File: config.mk
export PLATFORM = ihp-sg13g2
export DESIGN_NAME = bitmux4to1_rr
export DESIGN_NICKNAME = d
export VERILOG_FILES = /design/src/rtl/bitmux4to1_rr.sv
export SDC_FILE = /design/constraint.sdc
export NUM_CORES = 1
export LEC_CHECK = 0
export BUFFER_PORTS_ARGS = -buffer_cell sg13g2_buf_2
export CORE_AREA = 20 20 83 86
export DETAILED_ROUTE_END_ITERATION = 8
export DIE_AREA = 0 0 103 106
export GPL_ROUTABILITY_DRIVEN = 0
export MAX_ROUTING_LAYER = Metal4
export PLACE_DENSITY = 0.67
export SYNTH_ARGS = -nofsm -noshare
export SYNTH_HDL_FRONTEND = slang
export SYNTH_SLANG_ARGS = --single-unit
File: constraint.sdc
create_clock -name clk -period 1.6 [get_ports clk]
set_input_delay 0.16 -clock clk [delete_from_list [all_inputs] [get_ports clk]]
set_output_delay 0.16 -clock clk [all_outputs]
set_load 0.1 [all_outputs]
File: src/rtl/bitmux4to1_rr.sv
// -----------------------------------------------------------------------------
// bitmux4to1_rr
//
// Four-lane to one-lane symbol collector. Each lane presents a W-bit symbol
// with its own valid/ready handshake. One pending lane is granted per cycle,
// and its symbol is loaded into a single registered output stage together
// with its lane index.
//
// Build option:
//   BITMUX_FIXED_PRIORITY_EN  - when defined, the search always starts at
//                               lane 0 (lane 0 highest, lane 3 lowest) and no
//                               rotating pointer is implemented. When
//                               undefined, arbitration is round-robin: the
//                               search starts at the lane after the last
//                               granted one.
//
// Ports:
//   clk        rising-edge clock
//   rst        synchronous active-high reset
//   z_in       packed lane data, lane i = z_in[W*i +: W]
//   z_valid    per-lane valid
//   z_ready    per-lane ready, one-hot or zero, combinational
//   a_out      collected symbol (registered)
//   s_out      lane index of a_out (registered)
//   a_valid    output symbol valid (registered)
//   a_ready    downstream ready
//   sym_count  count of accepted symbols, wraps 255 -> 0
// -----------------------------------------------------------------------------
module bitmux4to1_rr #(
    parameter int W = 2
) (
    input  logic             clk,
    input  logic             rst,
    input  logic [4*W-1:0]   z_in,
    input  logic [3:0]       z_valid,
    output logic [3:0]       z_ready,
    output logic [W-1:0]     a_out,
    output logic [1:0]       s_out,
    output logic             a_valid,
    input  logic             a_ready,
    output logic [7:0]       sym_count
);

    // Output holding register and counter
    logic [W-1:0] a_out_q,     a_out_d;
    logic [1:0]   s_out_q,     s_out_d;
    logic         a_valid_q,   a_valid_d;
    logic [7:0]   sym_count_q, sym_count_d;

    // Arbitration
    logic [1:0]   search_base;
    logic [7:0]   valid_dbl;
    logic [3:0]   valid_rot;
    logic [1:0]   grant_off;
    logic [1:0]   grant;
    logic         any_valid;
    logic         can_load;
    logic         do_grant;
    logic [W-1:0] grant_data;

`ifdef BITMUX_FIXED_PRIORITY_EN
    assign search_base = 2'd0;
`else
    logic [1:0] ptr_q, ptr_d;

    assign search_base = ptr_q;

    always_comb begin
        ptr_d = ptr_q;
        if (do_grant) begin
            ptr_d = grant + 2'd1;
        end
    end

    always_ff @(posedge clk) begin
        if (rst) begin
            ptr_q <= 2'd0;
        end else begin
            ptr_q <= ptr_d;
        end
    end
`endif

    // The load slot is free when empty, or when the held symbol leaves this
    // cycle; a drain and a new load in the same cycle leave no bubble.
    assign can_load  = !a_valid_q || a_ready;
    assign any_valid = |z_valid;
    assign do_grant  = can_load && any_valid && !rst;

    // Rotate the valid vector so that the search start lands on bit 0, pick
    // the lowest set bit, then rotate the offset back into a lane number.
    assign valid_dbl = {z_valid, z_valid};

    always_comb begin
        valid_rot = valid_dbl[search_base +: 4];
    end

    always_comb begin
        grant_off = 2'd3;
        if (valid_rot[0]) begin
            grant_off = 2'd0;
        end else if (valid_rot[1]) begin
            grant_off = 2'd1;
        end else if (valid_rot[2]) begin
            grant_off = 2'd2;
        end
    end

    assign grant = search_base + grant_off;

    always_comb begin
        grant_data = z_in[W-1:0];
        case (grant)
            2'd0:    grant_data = z_in[W-1:0];
            2'd1:    grant_data = z_in[2*W-1:W];
            2'd2:    grant_data = z_in[3*W-1:2*W];
            default: grant_data = z_in[4*W-1:3*W];
        endcase
    end

    // Ready is withheld during reset so no upstream symbol is consumed then.
    always_comb begin
        z_ready = 4'b0000;
        if (do_grant) begin
            z_ready = 4'b0001 << grant;
        end
    end

    always_comb begin
        a_out_d     = a_out_q;
        s_out_d     = s_out_q;
        a_valid_d   = a_valid_q;
        sym_count_d = sym_count_q;
        if (do_grant) begin
            a_out_d     = grant_data;
            s_out_d     = grant;
            a_valid_d   = 1'b1;
            sym_count_d = sym_count_q + 8'd1;
        end else if (can_load && a_ready) begin
            // Drained with nothing to replace it; data/index keep last values.
            a_valid_d = 1'b0;
        end
    end

    always_ff @(posedge clk) begin
        if (rst) begin
            a_out_q     <= '0;
            s_out_q     <= 2'd0;
            a_valid_q   <= 1'b0;
            sym_count_q <= 8'd0;
        end else begin
            a_out_q     <= a_out_d;
            s_out_q     <= s_out_d;
            a_valid_q   <= a_valid_d;
            sym_count_q <= sym_count_d;
        end
    end

    assign a_out     = a_out_q;
    assign s_out     = s_out_q;
    assign a_valid   = a_valid_q;
    assign sym_count = sym_count_q;

endmodule

File: ihp-sg13g2_excerpts/config.mk
# Excerpt of ihp-sg13g2/config.mk
# A value set with ?= is a default, which the design's own settings replace.
export DONT_USE_CELLS += \
sg13g2_lgcp_1 \
sg13g2_sighold \
sg13g2_slgcp_1 \
sg13g2_dfrbp_2
export CORE_MARGIN ?= 17.5
export PLACE_DENSITY ?= 0.65
export MIN_ROUTING_LAYER    ?= Metal2
export MAX_ROUTING_LAYER    ?= Metal5
File: ihp-sg13g2_excerpts/tech.lef
# Excerpt of ihp-sg13g2/lef/sg13g2_tech.lef
LAYER Metal2
  TYPE ROUTING ;
  DIRECTION VERTICAL ;
  PITCH 0.48 ;
  WIDTH 0.20 ;
END Metal2
LAYER Metal3
  TYPE ROUTING ;
  DIRECTION HORIZONTAL ;
  PITCH 0.42 ;
  WIDTH 0.20 ;
END Metal3
LAYER Metal4
  TYPE ROUTING ;
  DIRECTION VERTICAL ;
  PITCH 0.48 ;
  WIDTH 0.20 ;
END Metal4
LAYER Metal5
  TYPE ROUTING ;
  DIRECTION HORIZONTAL ;
  PITCH 0.42 ;
  WIDTH 0.20 ;
END Metal5
# Excerpt of ihp-sg13g2/lef/sg13g2_stdcell.lef
SITE CoreSite
  CLASS CORE ;
  SIZE 0.48 BY 3.78 ;
END CoreSite
File: ihp-sg13g2_excerpts/setRC.tcl
# Excerpt of ihp-sg13g2/setRC.tcl
# Resistance in kohm and capacitance in pF, per um of wire. Final timing uses extracted values instead.
set_layer_rc -layer Metal2 -resistance 2.53519E-03 -capacitance 1.69121E-04
set_layer_rc -layer Metal3 -resistance 1.54329E-03 -capacitance 1.82832E-04
set_layer_rc -layer Metal4 -resistance 6.31424E-04 -capacitance 1.66454E-04
set_layer_rc -layer Metal5 -resistance 6.84051E-04 -capacitance 8.57431E-05
set_wire_rc -signal -resistance 2.07259E-03 -capacitance 1.73072E-04
set_wire_rc -clock -resistance 2.48603E-03 -capacitance 1.44812E-04
File: ihp-sg13g2_excerpts/cells.lib
/* An excerpt, not the whole library; the values are those that the flow read. It holds, for a
   selection of cell families, the type with the most instances after synthesis (run 1). Some cells
   of the worst setup path after synthesis (run 1) are included. Delay tables are given for some
   arcs of that path. Other cells, attributes and tables are omitted. */
/* ihp-sg13g2/lib/sg13g2_stdcell_typ_1p20V_25C.lib */
library (sg13g2_stdcell_typ_1p20V_25C) {
  delay_model : table_lookup;
  capacitive_load_unit (1,pf);
  leakage_power_unit : "1pW";
  time_unit : "1ns";
  voltage_unit : "1V";
  input_threshold_pct_fall : 50;
  input_threshold_pct_rise : 50;
  nom_temperature : 25;
  nom_voltage : 1.2;
  output_threshold_pct_fall : 50;
  output_threshold_pct_rise : 50;
  slew_lower_threshold_pct_fall : 20;
  slew_lower_threshold_pct_rise : 20;
  slew_upper_threshold_pct_fall : 80;
  slew_upper_threshold_pct_rise : 80;
  operating_conditions (sg13g2_stdcell_typ_1p20V_25C) {
    process : 1;
    temperature : 25;
    voltage : 1.2;
  }
  lu_table_template (TIMING_DELAY_7x7ds1) {
    variable_1 : input_net_transition;
    variable_2 : total_output_net_capacitance;
  }
  cell (sg13g2_and2_1) {
    area : 9.072;
    cell_leakage_power : 137.61;
    pin (X) {
      direction : "output";
      function : "(A*B)";
    }
    pin (A) {
      direction : "input";
      capacitance : 0.00254256;
      rise_capacitance : 0.00254437;
      fall_capacitance : 0.00254074;
    }
    pin (B) {
      direction : "input";
      capacitance : 0.00253612;
      rise_capacitance : 0.0025895;
      fall_capacitance : 0.00248274;
    }
  }
  cell (sg13g2_dfrbpq_1) {
    area : 48.9888;
    cell_leakage_power : 510.516;
    pin (Q) {
      direction : "output";
      function : "IQ";
      timing () {
        related_pin : "CLK";
        timing_sense : non_unate;
        timing_type : rising_edge;
        cell_fall (TIMING_DELAY_7x7ds1) {
          index_1 ("0.0186, 0.0966, 0.174, 0.3294, 0.6408, 1.263, 2.5074");
          index_2 ("0.001, 0.0234, 0.039, 0.0648, 0.108, 0.18, 0.3");
          values ( \
            "0.154285, 0.209118, 0.243731, 0.300859, 0.396453, 0.555453, 0.820278", \
            "0.191894, 0.246853, 0.281603, 0.338701, 0.434144, 0.593605, 0.857955", \
            "0.217177, 0.272107, 0.306819, 0.363899, 0.459339, 0.618299, 0.883161", \
            "0.253708, 0.308658, 0.343414, 0.400468, 0.495945, 0.654813, 0.919667", \
            "0.304544, 0.359502, 0.394272, 0.451322, 0.546755, 0.705678, 0.97054", \
            "0.373717, 0.428682, 0.463415, 0.520528, 0.615938, 0.774976, 1.03977", \
            "0.460282, 0.51517, 0.549932, 0.607023, 0.702482, 0.861511, 1.12629" \
          );
        }
      }
    }
    pin (CLK) {
      direction : "input";
      capacitance : 0.00276968;
      rise_capacitance : 0.00296935;
      fall_capacitance : 0.00253673;
    }
    pin (D) {
      direction : "input";
      capacitance : 0.00141962;
      rise_capacitance : 0.00140953;
      fall_capacitance : 0.00142972;
    }
    pin (RESET_B) {
      direction : "input";
      capacitance : 0.00508666;
      rise_capacitance : 0.00509659;
      fall_capacitance : 0.00507838;
    }
    ff (IQ,IQN) {
      clear : "RESET_B'";
      clocked_on : "CLK";
      next_state : "D";
    }
  }
  cell (sg13g2_nand2_1) {
    area : 7.2576;
    cell_leakage_power : 81.2456;
    pin (Y) {
      direction : "output";
      function : "!(A*B)";
    }
    pin (A) {
      direction : "input";
      capacitance : 0.00288593;
      rise_capacitance : 0.00292764;
      fall_capacitance : 0.00284422;
    }
    pin (B) {
      direction : "input";
      capacitance : 0.00297812;
      rise_capacitance : 0.00309603;
      fall_capacitance : 0.0028602;
    }
  }
  cell (sg13g2_nand4_1) {
    area : 10.8864;
    pin (Y) {
      direction : "output";
      function : "!(A*B*C*D)";
      timing () {
        related_pin : "A";
        timing_sense : negative_unate;
        timing_type : combinational;
        cell_fall (TIMING_DELAY_7x7ds1) {
          index_1 ("0.0186, 0.0966, 0.174, 0.3294, 0.6408, 1.263, 2.5074");
          index_2 ("0.001, 0.0234, 0.039, 0.0648, 0.108, 0.18, 0.3");
          values ( \
            "0.0571422, 0.23621, 0.358715, 0.560983, 0.899797, 1.46363, 2.40448", \
            "0.0832838, 0.269501, 0.392465, 0.595222, 0.934148, 1.49842, 2.43911", \
            "0.101703, 0.302745, 0.426483, 0.629321, 0.968394, 1.53301, 2.47339", \
            "0.128065, 0.362824, 0.492718, 0.69756, 1.03638, 1.60097, 2.54196", \
            "0.166688, 0.458366, 0.607765, 0.829731, 1.17673, 1.74079, 2.68016", \
            "0.222943, 0.598115, 0.783269, 1.04512, 1.43144, 2.02012, 2.9652", \
            "0.306275, 0.798252, 1.03454, 1.36326, 1.83016, 2.50546, 3.51282" \
          );
        }
      }
    }
    pin (A) {
      direction : "input";
      capacitance : 0.00287103;
      rise_capacitance : 0.00290247;
      fall_capacitance : 0.00283958;
    }
    pin (B) {
      direction : "input";
      capacitance : 0.00301034;
      rise_capacitance : 0.00310698;
      fall_capacitance : 0.00291369;
    }
    pin (C) {
      direction : "input";
      capacitance : 0.00302907;
      rise_capacitance : 0.00313842;
      fall_capacitance : 0.00291972;
    }
    pin (D) {
      direction : "input";
      capacitance : 0.00299934;
      rise_capacitance : 0.00312127;
      fall_capacitance : 0.00287742;
    }
  }
  cell (sg13g2_nor2_1) {
    area : 7.2576;
    cell_leakage_power : 82.9235;
    pin (Y) {
      direction : "output";
      function : "!(A+B)";
    }
    pin (A) {
      direction : "input";
      capacitance : 0.00304068;
      rise_capacitance : 0.00301218;
      fall_capacitance : 0.00306918;
    }
    pin (B) {
      direction : "input";
      capacitance : 0.00291906;
      rise_capacitance : 0.00299277;
      fall_capacitance : 0.00284534;
    }
  }
  cell (sg13g2_nor2b_1) {
    area : 9.072;
    pin (Y) {
      direction : "output";
      function : "!(A+!B_N)";
      timing () {
        related_pin : "B_N";
        timing_sense : positive_unate;
        timing_type : combinational;
        cell_fall (TIMING_DELAY_7x7ds1) {
          index_1 ("0.0186, 0.0966, 0.174, 0.3294, 0.6408, 1.263, 2.5074");
          index_2 ("0.001, 0.0234, 0.039, 0.0648, 0.108, 0.18, 0.3");
          values ( \
            "0.0589287, 0.112919, 0.147915, 0.205441, 0.3015, 0.46138, 0.72774", \
            "0.0923238, 0.147495, 0.182569, 0.240117, 0.336242, 0.49602, 0.762228", \
            "0.113054, 0.169206, 0.204346, 0.261917, 0.358008, 0.517771, 0.78403", \
            "0.141796, 0.200574, 0.23575, 0.293502, 0.38953, 0.549345, 0.81555", \
            "0.180153, 0.243676, 0.279303, 0.336598, 0.432651, 0.592597, 0.858562", \
            "0.227179, 0.300972, 0.337455, 0.394904, 0.490573, 0.650177, 0.915576", \
            "0.280666, 0.371576, 0.412031, 0.471462, 0.567971, 0.728887, 0.994759" \
          );
        }
      }
    }
    pin (A) {
      direction : "input";
      capacitance : 0.00292348;
      rise_capacitance : 0.00299738;
      fall_capacitance : 0.00284958;
    }
    pin (B_N) {
      direction : "input";
      capacitance : 0.00226593;
      rise_capacitance : 0.00229613;
      fall_capacitance : 0.00223574;
    }
  }
  cell (sg13g2_o21ai_1) {
    area : 9.072;
    cell_leakage_power : 126.64;
    pin (Y) {
      direction : "output";
      function : "!((A1+A2)*B1)";
    }
    pin (A1) {
      direction : "input";
      capacitance : 0.00337155;
      rise_capacitance : 0.00346418;
      fall_capacitance : 0.00327892;
    }
    pin (A2) {
      direction : "input";
      capacitance : 0.0033406;
      rise_capacitance : 0.00352754;
      fall_capacitance : 0.00315366;
    }
    pin (B1) {
      direction : "input";
      capacitance : 0.00320963;
      rise_capacitance : 0.00329962;
      fall_capacitance : 0.00311964;
    }
  }
}
# Yosys cells after proc, flatten, opt, wreduce, memory -nomap -nowiden
# Cells that the tools add are included.
[classes]
add_sub_neg = 3
multipliers = 0
n_div = 0
order_cmp = 0
n_eq_ne = 2
shift = 2
n_mux = 7
n_bitwise = 0
n_reduce_logical = 9
[ops]
columns = ["op", "count"]
rows = [
  ["8-bit by 1-bit adder with 8-bit output (second input constant)", 1],
  ["8-bit by 3-bit variable part select with 3-bit output", 1],
  ["2-bit case mux with 3 select lines", 1],
  ["2-bit two-way mux", 2],
  ["4-bit two-way mux", 1],
  ["4-bit OR reduction", 1],
  ["1-bit by 2-bit << shifter with 4-bit output (first input constant)", 1],
  ["1-bit logical AND", 3],
  ["1-bit two-way mux", 3],
  ["2-bit by 1-bit adder with 2-bit output (second input constant)", 1],
  ["2-bit adder", 1],
  ["2-bit by 1-bit equality test with 1-bit output (second input constant)", 1],
  ["2-bit equality test (second input constant)", 1],
  ["1-bit logical NOT", 2],
  ["2-bit logical NOT", 1],
  ["2-bit nonzero test", 1],
  ["1-bit logical OR", 1],
]
[totals]
ff_bits = 15
latch_bits = 0
ram_bits = 0
romBits = 0
out_inout_bits = 17
word_cells = 28
mem_count = 0

# Depth between registers and ports, before layout
# Gate-level depths: netlist (run 1).
[depth]
word_depth = 7
depth_mapped = 6
mapped_depth_nobuf = 5

# Least setup slack after synthesis (run 1)
# Ideal clock, no wire load.
[synth_timing]
path_type = "register to output"
start = "register a_valid_q (netlist: a_valid)"
end = "output port z_ready[1]"
arrival_ns = 1.555
setup_slack_ns = -0.115
path_stages_with_launch = 5
path_buffers = 0
cell_sequence = "dfrbpq_1 > nor2b_1 > nor3_1 > nand4_1 > nor2b_1"
[synth_between]
elab_chain_len = 5
[synth_rtl]
columns = ["element", "line", "rtl"]
rows = [
  ["from (decl)", "47", "logic a_valid_q, a_valid_d;"],
  ["from (signal assigned)", "154", "a_valid_q <= a_valid_d;"],
  ["1-bit logical NOT", "86", "assign can_load = !a_valid_q || a_ready;"],
  ["1-bit logical OR", "86", ""],
  ["1-bit logical AND (2 in a row)", "88", "assign do_grant = can_load && any_valid && !rst;"],
  ["4-bit two-way mux", "124", "if (do_grant) begin"],
  ["to (decl)", "36", "output logic [3:0] z_ready,"],
]
# No other way between the ends.

# Worst setup path after layout (run 1)
[layout_timing]
start = "register ptr_q[0]"
end = "output port z_ready[3]"
[layout_between]
elab_chain_len = 7
[layout_rtl]
columns = ["element", "line", "rtl"]
rows = [
  ["from (decl)", "64", "logic [1:0] ptr_q, ptr_d;"],
  ["from (signal assigned)", "79", "ptr_q <= ptr_d;"],
  ["8-bit by 3-bit variable part select with 3-bit output", "95", "valid_rot = valid_dbl[search_base +: 4];"],
  ["1-bit two-way mux", "104", "end else if (valid_rot[2]) begin"],
  ["2-bit two-way mux", "102", "end else if (valid_rot[1]) begin"],
  ["2-bit two-way mux", "100", "if (valid_rot[0]) begin"],
  ["2-bit adder *", "109", "assign grant = search_base + grant_off;"],
  ["1-bit by 2-bit << shifter with 4-bit output *", "125", "z_ready = 4'b0001 << grant;"],
  ["4-bit two-way mux *", "124", ""],
]
# Every way passes the cells marked *; elsewhere a longest branch is shown, timed or not.

# Use of the excerpt's cells after synthesis (run 1)
[synth_cell_usage]
columns = ["cell", "count", "total_area_um2"]
rows = [
  ["dfrbpq_1", 15, 734.8],
  ["nor2_1", 15, 108.9],
  ["and2_1", 8, 72.6],
  ["nor2b_1", 8, 72.6],
  ["o21ai_1", 7, 63.5],
  ["nand2_1", 6, 43.5],
  ["nand4_1", 2, 21.8],
  ["other types (18)", 43, 511.7],
  ["all cells", 104, 1629.3],
]

# Worst setup path after synthesis (run 1), arc by arc
# Ideal clock, no wire load.
[synth_launch]
path_type = "register to output"
launch_clk_at_ns = 0.0000
[synth_arcs]
columns = ["cell", "pins", "edge_in_out", "input_slew_ns", "fanout", "output_load_pF", "arc_delay_ns", "t_out_ns"]
rows = [
  ["dfrbpq_1", "CLK->Q", "rise->fall", 0.0000, 2, 0.1022, 0.3747, 0.3747],
  ["nor2b_1", "B_N->Y", "fall->fall", 0.3140, 3, 0.0113, 0.1658, 0.5405],
  ["nor3_1", "C->Y", "fall->rise", 0.0550, 2, 0.0068, 0.1188, 0.6594],
  ["nand4_1", "A->Y", "rise->fall", 0.1272, 5, 0.0143, 0.2046, 0.8639],
  ["nor2b_1", "A->Y", "fall->rise", 0.1984, 1, 0.1000, 0.6912, 1.5551],
]
[synth_capture]
arrival_ns = 1.5551
t_required_ns = 1.4400
setup_slack_ns = -0.1151

==> impl_metrics.tcl, run 1 <==
set metrics [dict create \
    path_class "reg2out" \
    period_share_pct 89.8 \
    syn_inst 104 \
    coreArea_mm2 0.00377 \
    first_iter_violations 61 \
    vias 818 \
    tritoncts "done" \
    io_buffer_count 31 \
    via_per_inst 5.14 \
    finalPower_w 0.00112 \
    nWellTaps 0 \
    ios 32 \
    fin_crit_ns 1.44 \
    cts-hold-fix-buffers 0 \
    wl_metal2_um 1820 \
    hold_viol_final 0 \
    firstDrtPassIters 4 \
    drt_wl_total_um 3420 \
    drc 0 \
    outcome "completed" \
    cp_top_family "simple AND/OR/NAND/NOR gates" \
    cts.clk_slew.worst_paths_ns 0.05 \
    hp-class "in2reg" \
    finalInstanceArea_mm2 0.00220 \
    cts_num_sinks 15 \
    metal4_length_um 43 \
    cp_num_buf_inv 1 \
    synth_area_mm2 0.00163 \
    fmax_ghz 0.696 \
    diodes 0 \
    grt_pass1_vias 854 \
    required_ns 1.44 \
    drv_fanout 0 \
    worst_pin_slew_ns 0.329 \
    leakage_nw 108 \
    core.rowCount 16 \
    synth_seq_area_share_pct 45.1 \
    insertion_delay_ns 0.19 \
    n_fill_cell 223 \
    cts_root_buf "buf_2" \
    start_util_pct 43.2 \
    maxCapViolCount 0 \
    ys_ff_latch 15 \
    ys_types 25 \
    critical_path_peak_fanout 8 \
    drive_gt1_share_pct 24.5 \
    die_area_mm2 0.0109 \
    gr-total-overflow 0 \
    yosys_warnings 1 \
    fin_skew_ns 0.00575 \
    setup_viol 0 \
    rsz0062_at_grt "false" \
    grt_pass1_wl_um 5260 \
    worst_ep_arrival_time_ns 1.28 \
    start_kind "register" \
    grt_start_max_net_pins 9 \
    dpl_cell_area_mm2 0.00212 \
    relSlewSlack_pct 86.9 \
    crit_path_top_delay_cell "dfrbpq_1" \
    htreeDepth 2 \
    dpl.hpwl_um 2790 \
    final_max_slew_viol_count 0 \
    syn_to_final_growth_pct 34.9 \
    clockBufferDepth 2 \
    chipWidth_um 103 \
    dr_wl_metal3_um 1550 \
    grtUsageTotal_pct 6.46 \
    drt.antenna.violating_nets 0 \
    critical-path-max-stage-delay_ns 0.26 \
    antenna_found_initial 0 \
    nNetsFinal 175 \
    path_cells "mux2_1 > o21ai_1 > nand2_1 > nor2_1 > buf_16" \
    endpoint_kind "primary output" \
    vdd_drop_max_uv 1980 \
    powerDensity_mw_per_mm2 509 \
    dieHeight_um 106 \
    cts_buffers 5 \
    syn_avg_cell_area_um2 15.7 \
    fin_hold_ws_ns 0.207 \
    post_drt_wl_per_cell_um 21.5 \
]
worst min-delay path: stages:
cell	delay, ns
buf_2	0.05
a221oi_1	0.06
a221oi_1	0.05
layer usage:
layer / up-vias / share of wire, % / global-route usage [%]
Metal5: - / 0 / -
Metal2: 346 / 53 / 11.4
Metal3: 10 / 45 / 7.50
Metal1: 462 / - / -
Metal4: 0 / 1.3 / 0
cell usage in the layout (no fill, tap or decap):
| cell | synthesis | layout |
|---|---|---|
| buf_2 | 0 | 33 |
| dfrbpq_1 | 15 | 15 |
| tiehi | 1 | 15 |
| nor2_1 | 15 | 14 |
| nor2b_1 | 8 | 8 |
| and2_1 | 8 | 8 |
| o21ai_1 | 7 | 7 |
| buf_1 | 2 | 7 |
| nand2_1 | 6 | 6 |
| nand3_1 | 5 | 5 |
| xor2_1 | 5 | 5 |
| inv_1 | 3 | 4 |
| a21oi_1 | 4 | 4 |
| a221oi_1 | 4 | 4 |
| nor3_1 | 3 | 3 |
| nand2b_1 | 3 | 3 |
| xnor2_1 | 3 | 3 |
| buf_16 | 0 | 3 |
| nand4_1 | 2 | 2 |
| mux2_1 | 2 | 2 |
| and4_1 | 2 | 2 |
| nor4_1 | 1 | 1 |
| or4_1 | 1 | 1 |
| nor2_2 | 0 | 1 |
| nor4_2 | 1 | 1 |
| a21o_1 | 1 | 1 |
| buf_8 | 1 | 1 |
cells by family (layout without fill, tap and decap cells):
logic type      Yosys count  after routing  share of synthesized area (%)
flops                    15             15                           45.1
xor+xnor                  8              8                           7.13
buf+inv                   7             48                           4.23
other cells               1             15                          0.445
mux                       2              2                           2.23
simple gates             55             55                           30.4
compound gates           16             16                           10.5
registers in the layout (all words and copies together) (netlist names):
register,cells
ptr_q,2
sym_count,8
a_valid,1
a_out,2
s_out,2
through the flow:
stage	setup TNS, ns	worst slack [ns]	util [%]	instances
2_1_floorplan	-0.230	-0.115	-	118
3_3_place_gp	0	0.297	56.3	150
3_5_place_dp	0	0.303	56.3	150
4_1_cts	0	0.123	57.6	156
5_1_grt	0	0.0433	58.2	159
6_report	0	0.163	58.2	159
cells in the mapped netlist, drive strengths merged:
cell,number,area [µm²]
a21o,1,12.7
a21oi,4,36.3
a221oi,4,58.1
and2,8,72.6
and4,2,29.0
buf,4,52.6
dfrbpq,15,735
inv,3,16.3
mux2,2,36.3
nand2,6,43.5
nand2b,3,27.2
nand3,5,45.4
nand4,2,21.8
nor2,15,109
nor2b,8,72.6
nor3,3,27.2
nor4,2,32.7
o21ai,7,63.5
or4,1,14.5
tiehi,1,7.26
xnor2,3,43.5
xor2,5,72.6
where the power goes:
| group | switching, W | total [W] | internal (W) |
|---|---|---|---|
| clock network | 0.0000882 | 0.000152 | 0.0000636 |
| registers | 0.0000232 | 0.000577 | 0.000554 |
| logic | 0.000246 | 0.000390 | 0.000144 |
layout make-up:
class	instances	area, µm²	share of cell area [%]
Inverter	3	16.3	0.743
Clock buffer	5	45.4	2.06
Tie cell	15	109	4.95
Sequential cell	15	735	33.4
Multi-Input combinational cell	81	822	37.4
Clock inverter	1	5.44	0.248
Timing Repair Buffer	39	464	21.1
final timing paths:
kind | startpoint | to | slack [ns] | cells past startpoint
max reg2reg | ptr_q[0] | ptr_q[1] | 0.42 | 5
min reg2reg | s_out[0] | s_out[0] | 0.31 | 2
min | z_in[2] | a_out[0] | 0.21 | 3
max | ptr_q[0] | z_ready[3] | 0.16 | 5
repair_timing:
action,in CTS,in global routing
setup buffers,0,3
resized for setup,0,0
hold endpoints to repair,0,0
endpoints found under the setup margin,0,2
Power figures use the tool's default switching activity.
==> inputs of run 2 (changes only) <==
--- a/config.mk
+++ b/config.mk
@@ -7,2 +7,3 @@
 export LEC_CHECK = 0
+export ABC_AREA = 1
 export BUFFER_PORTS_ARGS = -buffer_cell sg13g2_buf_2
@@ -13,3 +14,4 @@
 export MAX_ROUTING_LAYER = Metal4
-export PLACE_DENSITY = 0.67
+export PLACE_DENSITY = 0.72
+export SETUP_SLACK_MARGIN = 0.02
 export SYNTH_ARGS = -nofsm -noshare
==> constraint.sdc (replaced) <==
create_clock -name clk -period 1.6 [get_ports clk]
set_input_delay 0.32 -clock clk [delete_from_list [all_inputs] [get_ports clk]]
set_output_delay 0.32 -clock clk [all_outputs]
set_load 0.1 [all_outputs]
==> run 2 against run 1 <==
  * The run now ends with negative setup slack unresolved
  * Die area did not move
  * Clock skew fell by 0.0027 ns
  * Sequential cell count unchanged
  * First-iteration DRC count up 34%
  * Area after synthesis up 11%
  * Combinational power grew to 2.7 times the previous value
  * Sequential share of layout area decreased by 5.9 points
  * Clock-buffer cell count rose by 2
  * Critical path depth rose by 8
  * Maximum frequency decreased by 15%
  * Utilization grew 13 points
  * Global-route usage rose by 1.9 points
  * Critical endpoint is now z_ready[0]
==> impl_metrics.tcl, run 2 <==
set metrics [dict create \
    outcome "complete, but fails checks" \
    violations "negative setup slack" \
    path_class "reg2out" \
    synth_seq_area_share_pct 40.5 \
    netlist.area_leader.share_pct 40.5 \
    vias 1080 \
    drive_gt1_share_pct 39.6 \
    drt.antenna.violating_nets 0 \
    drv_fanout 0 \
    wl_metal2_um 2560 \
    drt_wl_total_um 4480 \
    post_drt_wl_per_cell_um 20.6 \
    grtUsageTotal_pct 8.35 \
    crit_path_top_delay_cell "dfrbpq_2" \
    yosys_warnings 1 \
    syn_avg_cell_area_um2 13.4 \
    antenna_found_initial 0 \
    largest_reg_flops 8 \
    drc 0 \
    relSlewSlack_pct 91.1 \
    path_cells "buf_8 > nand2_1 > nand2_2 > nand2_2 > nand2_2 > nand2_2 > nand2_2 > nand2_2 > inv_4 > buf_1 > nand2_2 > nor2_2 > buf_16" \
    yosysTopAreaCell "dfrbpq_1" \
    cts_num_sinks 15 \
    dieHeight_um 106 \
    leakage_nw 87.1 \
    cts.clk_slew.worst_paths_ns 0.06 \
    gr-total-overflow 0 \
    nWellTaps 0 \
    grt_pass1_wl_um 6920 \
    fin_cells 217 \
    period_share_pct 106 \
    powerDensity_mw_per_mm2 694 \
    syn_inst 135 \
    dpl.hpwl_um 3260 \
    die_area_mm2 0.0109 \
    diodes 0 \
    synthTopCellsByArea "dfrbpq_1 (41%), nand3_1 (9.5%), nor2_1 (8.8%)" \
    cts_root_buf "buf_2" \
    htreeDepth 2 \
    io_buffer_count 31 \
    final_max_slew_viol_count 0 \
    metal4_length_um 210 \
    worst_ep_arrival_time_ns 1.37 \
    insertion_delay_ns 0.18 \
    yosys-top-cells-count "nor2_1 (22), nand3_1 (19), nand2_1 (18)" \
    ys_ff_latch 15 \
    required_ns 1.28 \
    firstDrtPassIters 4 \
    dr_wl_metal3_um 1710 \
    cp_num_buf_inv 4 \
    n_fill_cell 187 \
    first_iter_violations 82 \
    synth_area_mm2 0.00181 \
    maxCapViolCount 0 \
    cpMostUsedCell "nand2_2" \
    hp-class "in2reg" \
    hold_viol_final 0 \
    endpoint_kind "primary output" \
    cts-hold-fix-buffers 0 \
    rsz0062_at_grt "true" \
    final_common_cell "buf_2" \
    via_per_inst 4.98 \
    place_inst 187 \
    grt_pass1_vias 1065 \
    clockBufferDepth 2 \
    critical-path-max-stage-delay_ns 0.23 \
    finalInstanceArea_mm2 0.00269 \
    synth_most_common_cell "nor2_1" \
    vdd_drop_max_uv 8310 \
    fin_skew_ns 0.00301 \
    fin_crit_ns 1.69 \
    grt_start_max_net_pins 9 \
    start_util_pct 48.1 \
    setup_viol 3 \
    setup_tns_ns -0.157 \
    synth-main-ff-cell "dfrbpq_1" \
    nNetsFinal 231 \
    timing.final.ws_setup_ns -0.0934 \
    coreArea_mm2 0.00377 \
    final_cell_mix "buf_2 (38), buf_1 (26), nand3_1 (19)" \
    ios 32 \
    core.rowCount 16 \
    critical_path_peak_fanout 5 \
    syn_to_final_growth_pct 48.3 \
    final_util_pct 71.3 \
    worst_pin_slew_ns 0.224 \
    fmax_ghz 0.591 \
    chipWidth_um 103 \
    dpl_cell_area_mm2 0.00238 \
    cp_top_family "simple AND/OR/NAND/NOR gates" \
    start_kind "register" \
    tritoncts "done" \
    cts_buffers 5 \
    ys_types 24 \
]
[run 2: changes by cell type in the layout (fill, tap and decap cells not counted), moves of 4 or more]
cell / change
a221oi_1: -4
and2_1: -7
buf_1: +19
buf_2: +5
inv_1: +8
nand2_1: +6
nand2_2: +17
nand3_1: +14
nor2_2: +10
o21ai_1: -7
xor2_1: -4
[run 2: layout make-up]
cell class | instances | area, µm² | share of cell area (%)
Clock inverter | 1 | 5.44 | 0.202
Timing Repair Buffer | 63 | 702 | 26.1
Inverter | 16 | 111 | 4.11
Clock buffer | 7 | 59.9 | 2.23
Sequential cell | 15 | 740 | 27.5
Tie cell | 15 | 109 | 4.05
Multi-Input combinational cell | 100 | 963 | 35.8
[run 2: worst register-to-register path, stage delays in order, from the launching register on]
cell and delay (ns):
dfrbpq_2 0.23, buf_8 0.10, nand2_1 0.06, nand2_2 0.05
nand2_2 0.06, nand2_2 0.05, nand3_1 0.11, nand2_2 0.09
inv_4 0.04, nor2_2 0.06, inv_2 0.04, buf_1 0.07
buf_1 0.06, buf_1 0.07, buf_2 0.08, buf_2 0.07
buf_2 0.07, buf_2 0.07, a21oi_2 0.06
[run 2: logic make-up (layout without fill, tap and decap cells)]
group	Yosys count	in the layout	share of synthesized area [%]
xor+xnor	2	2	1.60
other cells	1	15	0.400
buf+inv	19	87	9.30
compound gates	8	8	4.50
simple gates	90	90	43.7
flops	15	15	40.5
[run 2: power by group]
group	internal, W	switching [W]
logic	0.000434	0.000641
clock network	0.0000779	0.0000993
registers	0.000582	0.0000316
total	0.00109	0.000772
[run 2: routing by layer]
metal	vias to the layer above	track usage [%]	part of all wire (%)
Metal5	-	-	0
Metal4	0	0	4.7
Metal3	30	8.06	38
Metal2	463	17.1	57
Metal1	587	-	-
[run 2: metrics by stage]
stage | total power [W] | setup slack (ns) | hold WS [ns]
after floorplan | 0.00121 | 0.0258 | 0.317
after global placement | 0.00145 | 0.0381 | 0.293
after detailed placement | 0.00147 | -0.0151 | 0.302
after CTS | 0.00176 | -0.0285 | 0.281
after global routing | 0.00195 | -0.175 | 0.271
final | 0.00187 | -0.0934 | 0.285
[run 2: final timing paths]
check | from | cells after the start | to | slack (ns)
min | rst | 2 | sym_count[2] | 0.29
max reg2reg | ptr_q[0] | 18 | s_out[0] | 0.04
max | ptr_q[0] | 13 | z_ready[0] | -0.09
min reg2reg | s_out[1] | 2 | s_out[1] | 0.34
[run 2: what timing repair did]
action | 4_1_cts | 5_1_grt
endpoints found under the setup margin | 4 | 5
setup buffers | 19 | 5
resized for setup | 9 | 13
pin swaps | 5 | 9
==> inputs of run 3 (changes only) <==
- SETUP_SLACK_MARGIN: 0.02 -> not set
==> run 3 against run 2 <==
  * The run still ends with negative setup slack unresolved
  * Worst hold slack worse by 0.0018 ns
  * Wire length is 1.3% lower
  * Utilization is 0.43 points lower
  * Largest cell class unchanged
  * Critical path type unchanged
  * Critical endpoint unchanged
  * Clock skew is 0.0011 ns higher
==> impl_metrics.tcl, run 3 (same netlist as run 2, synthesis figures left out) <==
set metrics [dict create \
    start_util_pct 48.1 \
    critical_path_peak_fanout 5 \
    grt_start_max_net_pins 9 \
    swShare_pct 41.3 \
    post_drt_wl_per_cell_um 20.5 \
    maxCapViolCount 0 \
    drc 0 \
    violations "negative setup slack" \
    cpMostUsedCell "nand2_2" \
    leakage_nw 88.5 \
    hp-class "in2reg" \
    drt_wl_total_um 4420 \
    grt_pass1_wl_um 6940 \
    cts_buffers 5 \
    cts_root_buf "buf_2" \
    antenna_found_initial 0 \
    largest_reg_flops 8 \
    ios 32 \
    dieHeight_um 106 \
    comb_power_share_pct 57.0 \
    endpoint_kind "primary output" \
    worst_ep_arrival_time_ns 1.34 \
    period_share_pct 104 \
    setup_tns_ns -0.167 \
    chipWidth_um 103 \
    start_kind "register" \
    sequentialPowerShare_pct 33.3 \
    cp_num_buf_inv 3 \
    dpl.hpwl_um 3260 \
    cts_num_sinks 15 \
    dr_wl_metal3_um 1700 \
    outcome "complete, but fails checks" \
    fin_cells 215 \
    diodes 0 \
    hold_viol_final 0 \
    tritoncts "done" \
    syn_to_final_growth_pct 47.4 \
    htreeDepth 2 \
    insertion_delay_ns 0.19 \
    p_sw_w 0.000763 \
    powerDensity_mw_per_mm2 691 \
    drv_fanout 0 \
    fmax_ghz 0.601 \
    first_iter_violations 80 \
    fin_skew_ns 0.00410 \
    final_max_slew_viol_count 0 \
    relSlewSlack_pct 91.2 \
    path_class "reg2out" \
    vdd_drop_max_uv 7830 \
    setup_viol 4 \
    rsz0062_at_grt "true" \
    die_area_mm2 0.0109 \
    fin_crit_ns 1.66 \
    cp_top_family "simple AND/OR/NAND/NOR gates" \
    drive_gt1_share_pct 39.5 \
    cts.clk_slew.worst_paths_ns 0.06 \
    wl_metal2_um 2570 \
    crit_path_top_delay_cell "dfrbpq_2" \
    vias 1087 \
    gr-total-overflow 0 \
    critical-path-max-stage-delay_ns 0.23 \
    nNetsFinal 229 \
    nWellTaps 0 \
    clockPowerShare_pct 9.7 \
    drt.antenna.violating_nets 0 \
    intPower_w 0.00108 \
    path_cells "buf_8 > inv_8 > nand2_2 > nand2_2 > nor2_2 > nand3_1 > nand2_2 > nand3_1 > nand2_2 > nand2_2 > nor2_2 > buf_16" \
    r2r_slack_ns 0.01 \
    clockBufferDepth 2 \
    grtUsageTotal_pct 8.47 \
    worst_pin_slew_ns 0.220 \
    place_inst 187 \
    timing.final.ws_setup_ns -0.0640 \
    grt_pass1_vias 1054 \
    core.rowCount 16 \
    final_cell_mix "buf_2 (37), buf_1 (25), nand3_1 (19)" \
    via_per_inst 5.06 \
    final_common_cell "buf_2" \
    fin_hold_ws_ns 0.283 \
    final_util_pct 70.9 \
    metal4_length_um 150 \
    firstDrtPassIters 4 \
    required_ns 1.28 \
    coreArea_mm2 0.00377 \
    io_buffer_count 31 \
]
[run 3: cell count changes in the layout (fill, tap and decap cells not counted)]
cell | before | now
buf_1 | 26 | 25
buf_2 | 38 | 37
[run 3: cell type report]
cell class,count,area [µm²]
clock buffers,7,59.9
clock inverters,1,5.44
fillers,185,1100
inverters,16,111
multi-input cells,100,963
flip-flops and latches,15,740
tie cells,15,109
repair buffers,61,686
[run 3: per-stage QoR]
stage          setup slack (ns)  area (µm²)  power (W)
6_report                -0.0640        2670    0.00185
5_1_grt                  -0.165        2670    0.00193
4_1_cts                 -0.0285        2610    0.00175
3_5_place_dp            -0.0151        2380    0.00147
3_3_place_gp             0.0381        2380    0.00145
2_1_floorplan            0.0258        1940    0.00121
[run 3: per-layer routing]
metal   part of all wire (%)  up-vias  track usage (%)
Metal1                     -      581                -
Metal2                    58      473             17.4
Metal3                    38       33             7.97
Metal4                   3.4        0            0.276
Metal5                     0        -                -
[run 3: worst paths after layout]
| check | from | endpoint | cells after the start |
|---|---|---|---|
| setup / recovery | ptr_q[0] | z_ready[0] | 12 |
| hold / removal | rst | sym_count[2] | 2 |
| setup reg to reg | ptr_q[0] | s_out[0] | 18 |
| hold reg to reg | s_out[0] | s_out[0] | 2 |
[run 3: power by group through the flow]
stage | logic [W] | clock network, W | registers [W]
final | 0.00105 | 0.000180 | 0.000615
after global routing | 0.00111 | 0.000199 | 0.000617
after CTS | 0.000958 | 0.000179 | 0.000613
after detailed placement | 0.000854 | 0 | 0.000618
after global placement | 0.000834 | 0 | 0.000616
after floorplan | 0.000474 | 0 | 0.000737
[run 3: timing repair]
action,in CTS,in global routing
setup buffers,18,4
gates resized for setup,9,12
endpoints found under the hold margin,0,0
pin swaps,5,10
hold buffers,0,0
endpoints found under the setup margin,4,5
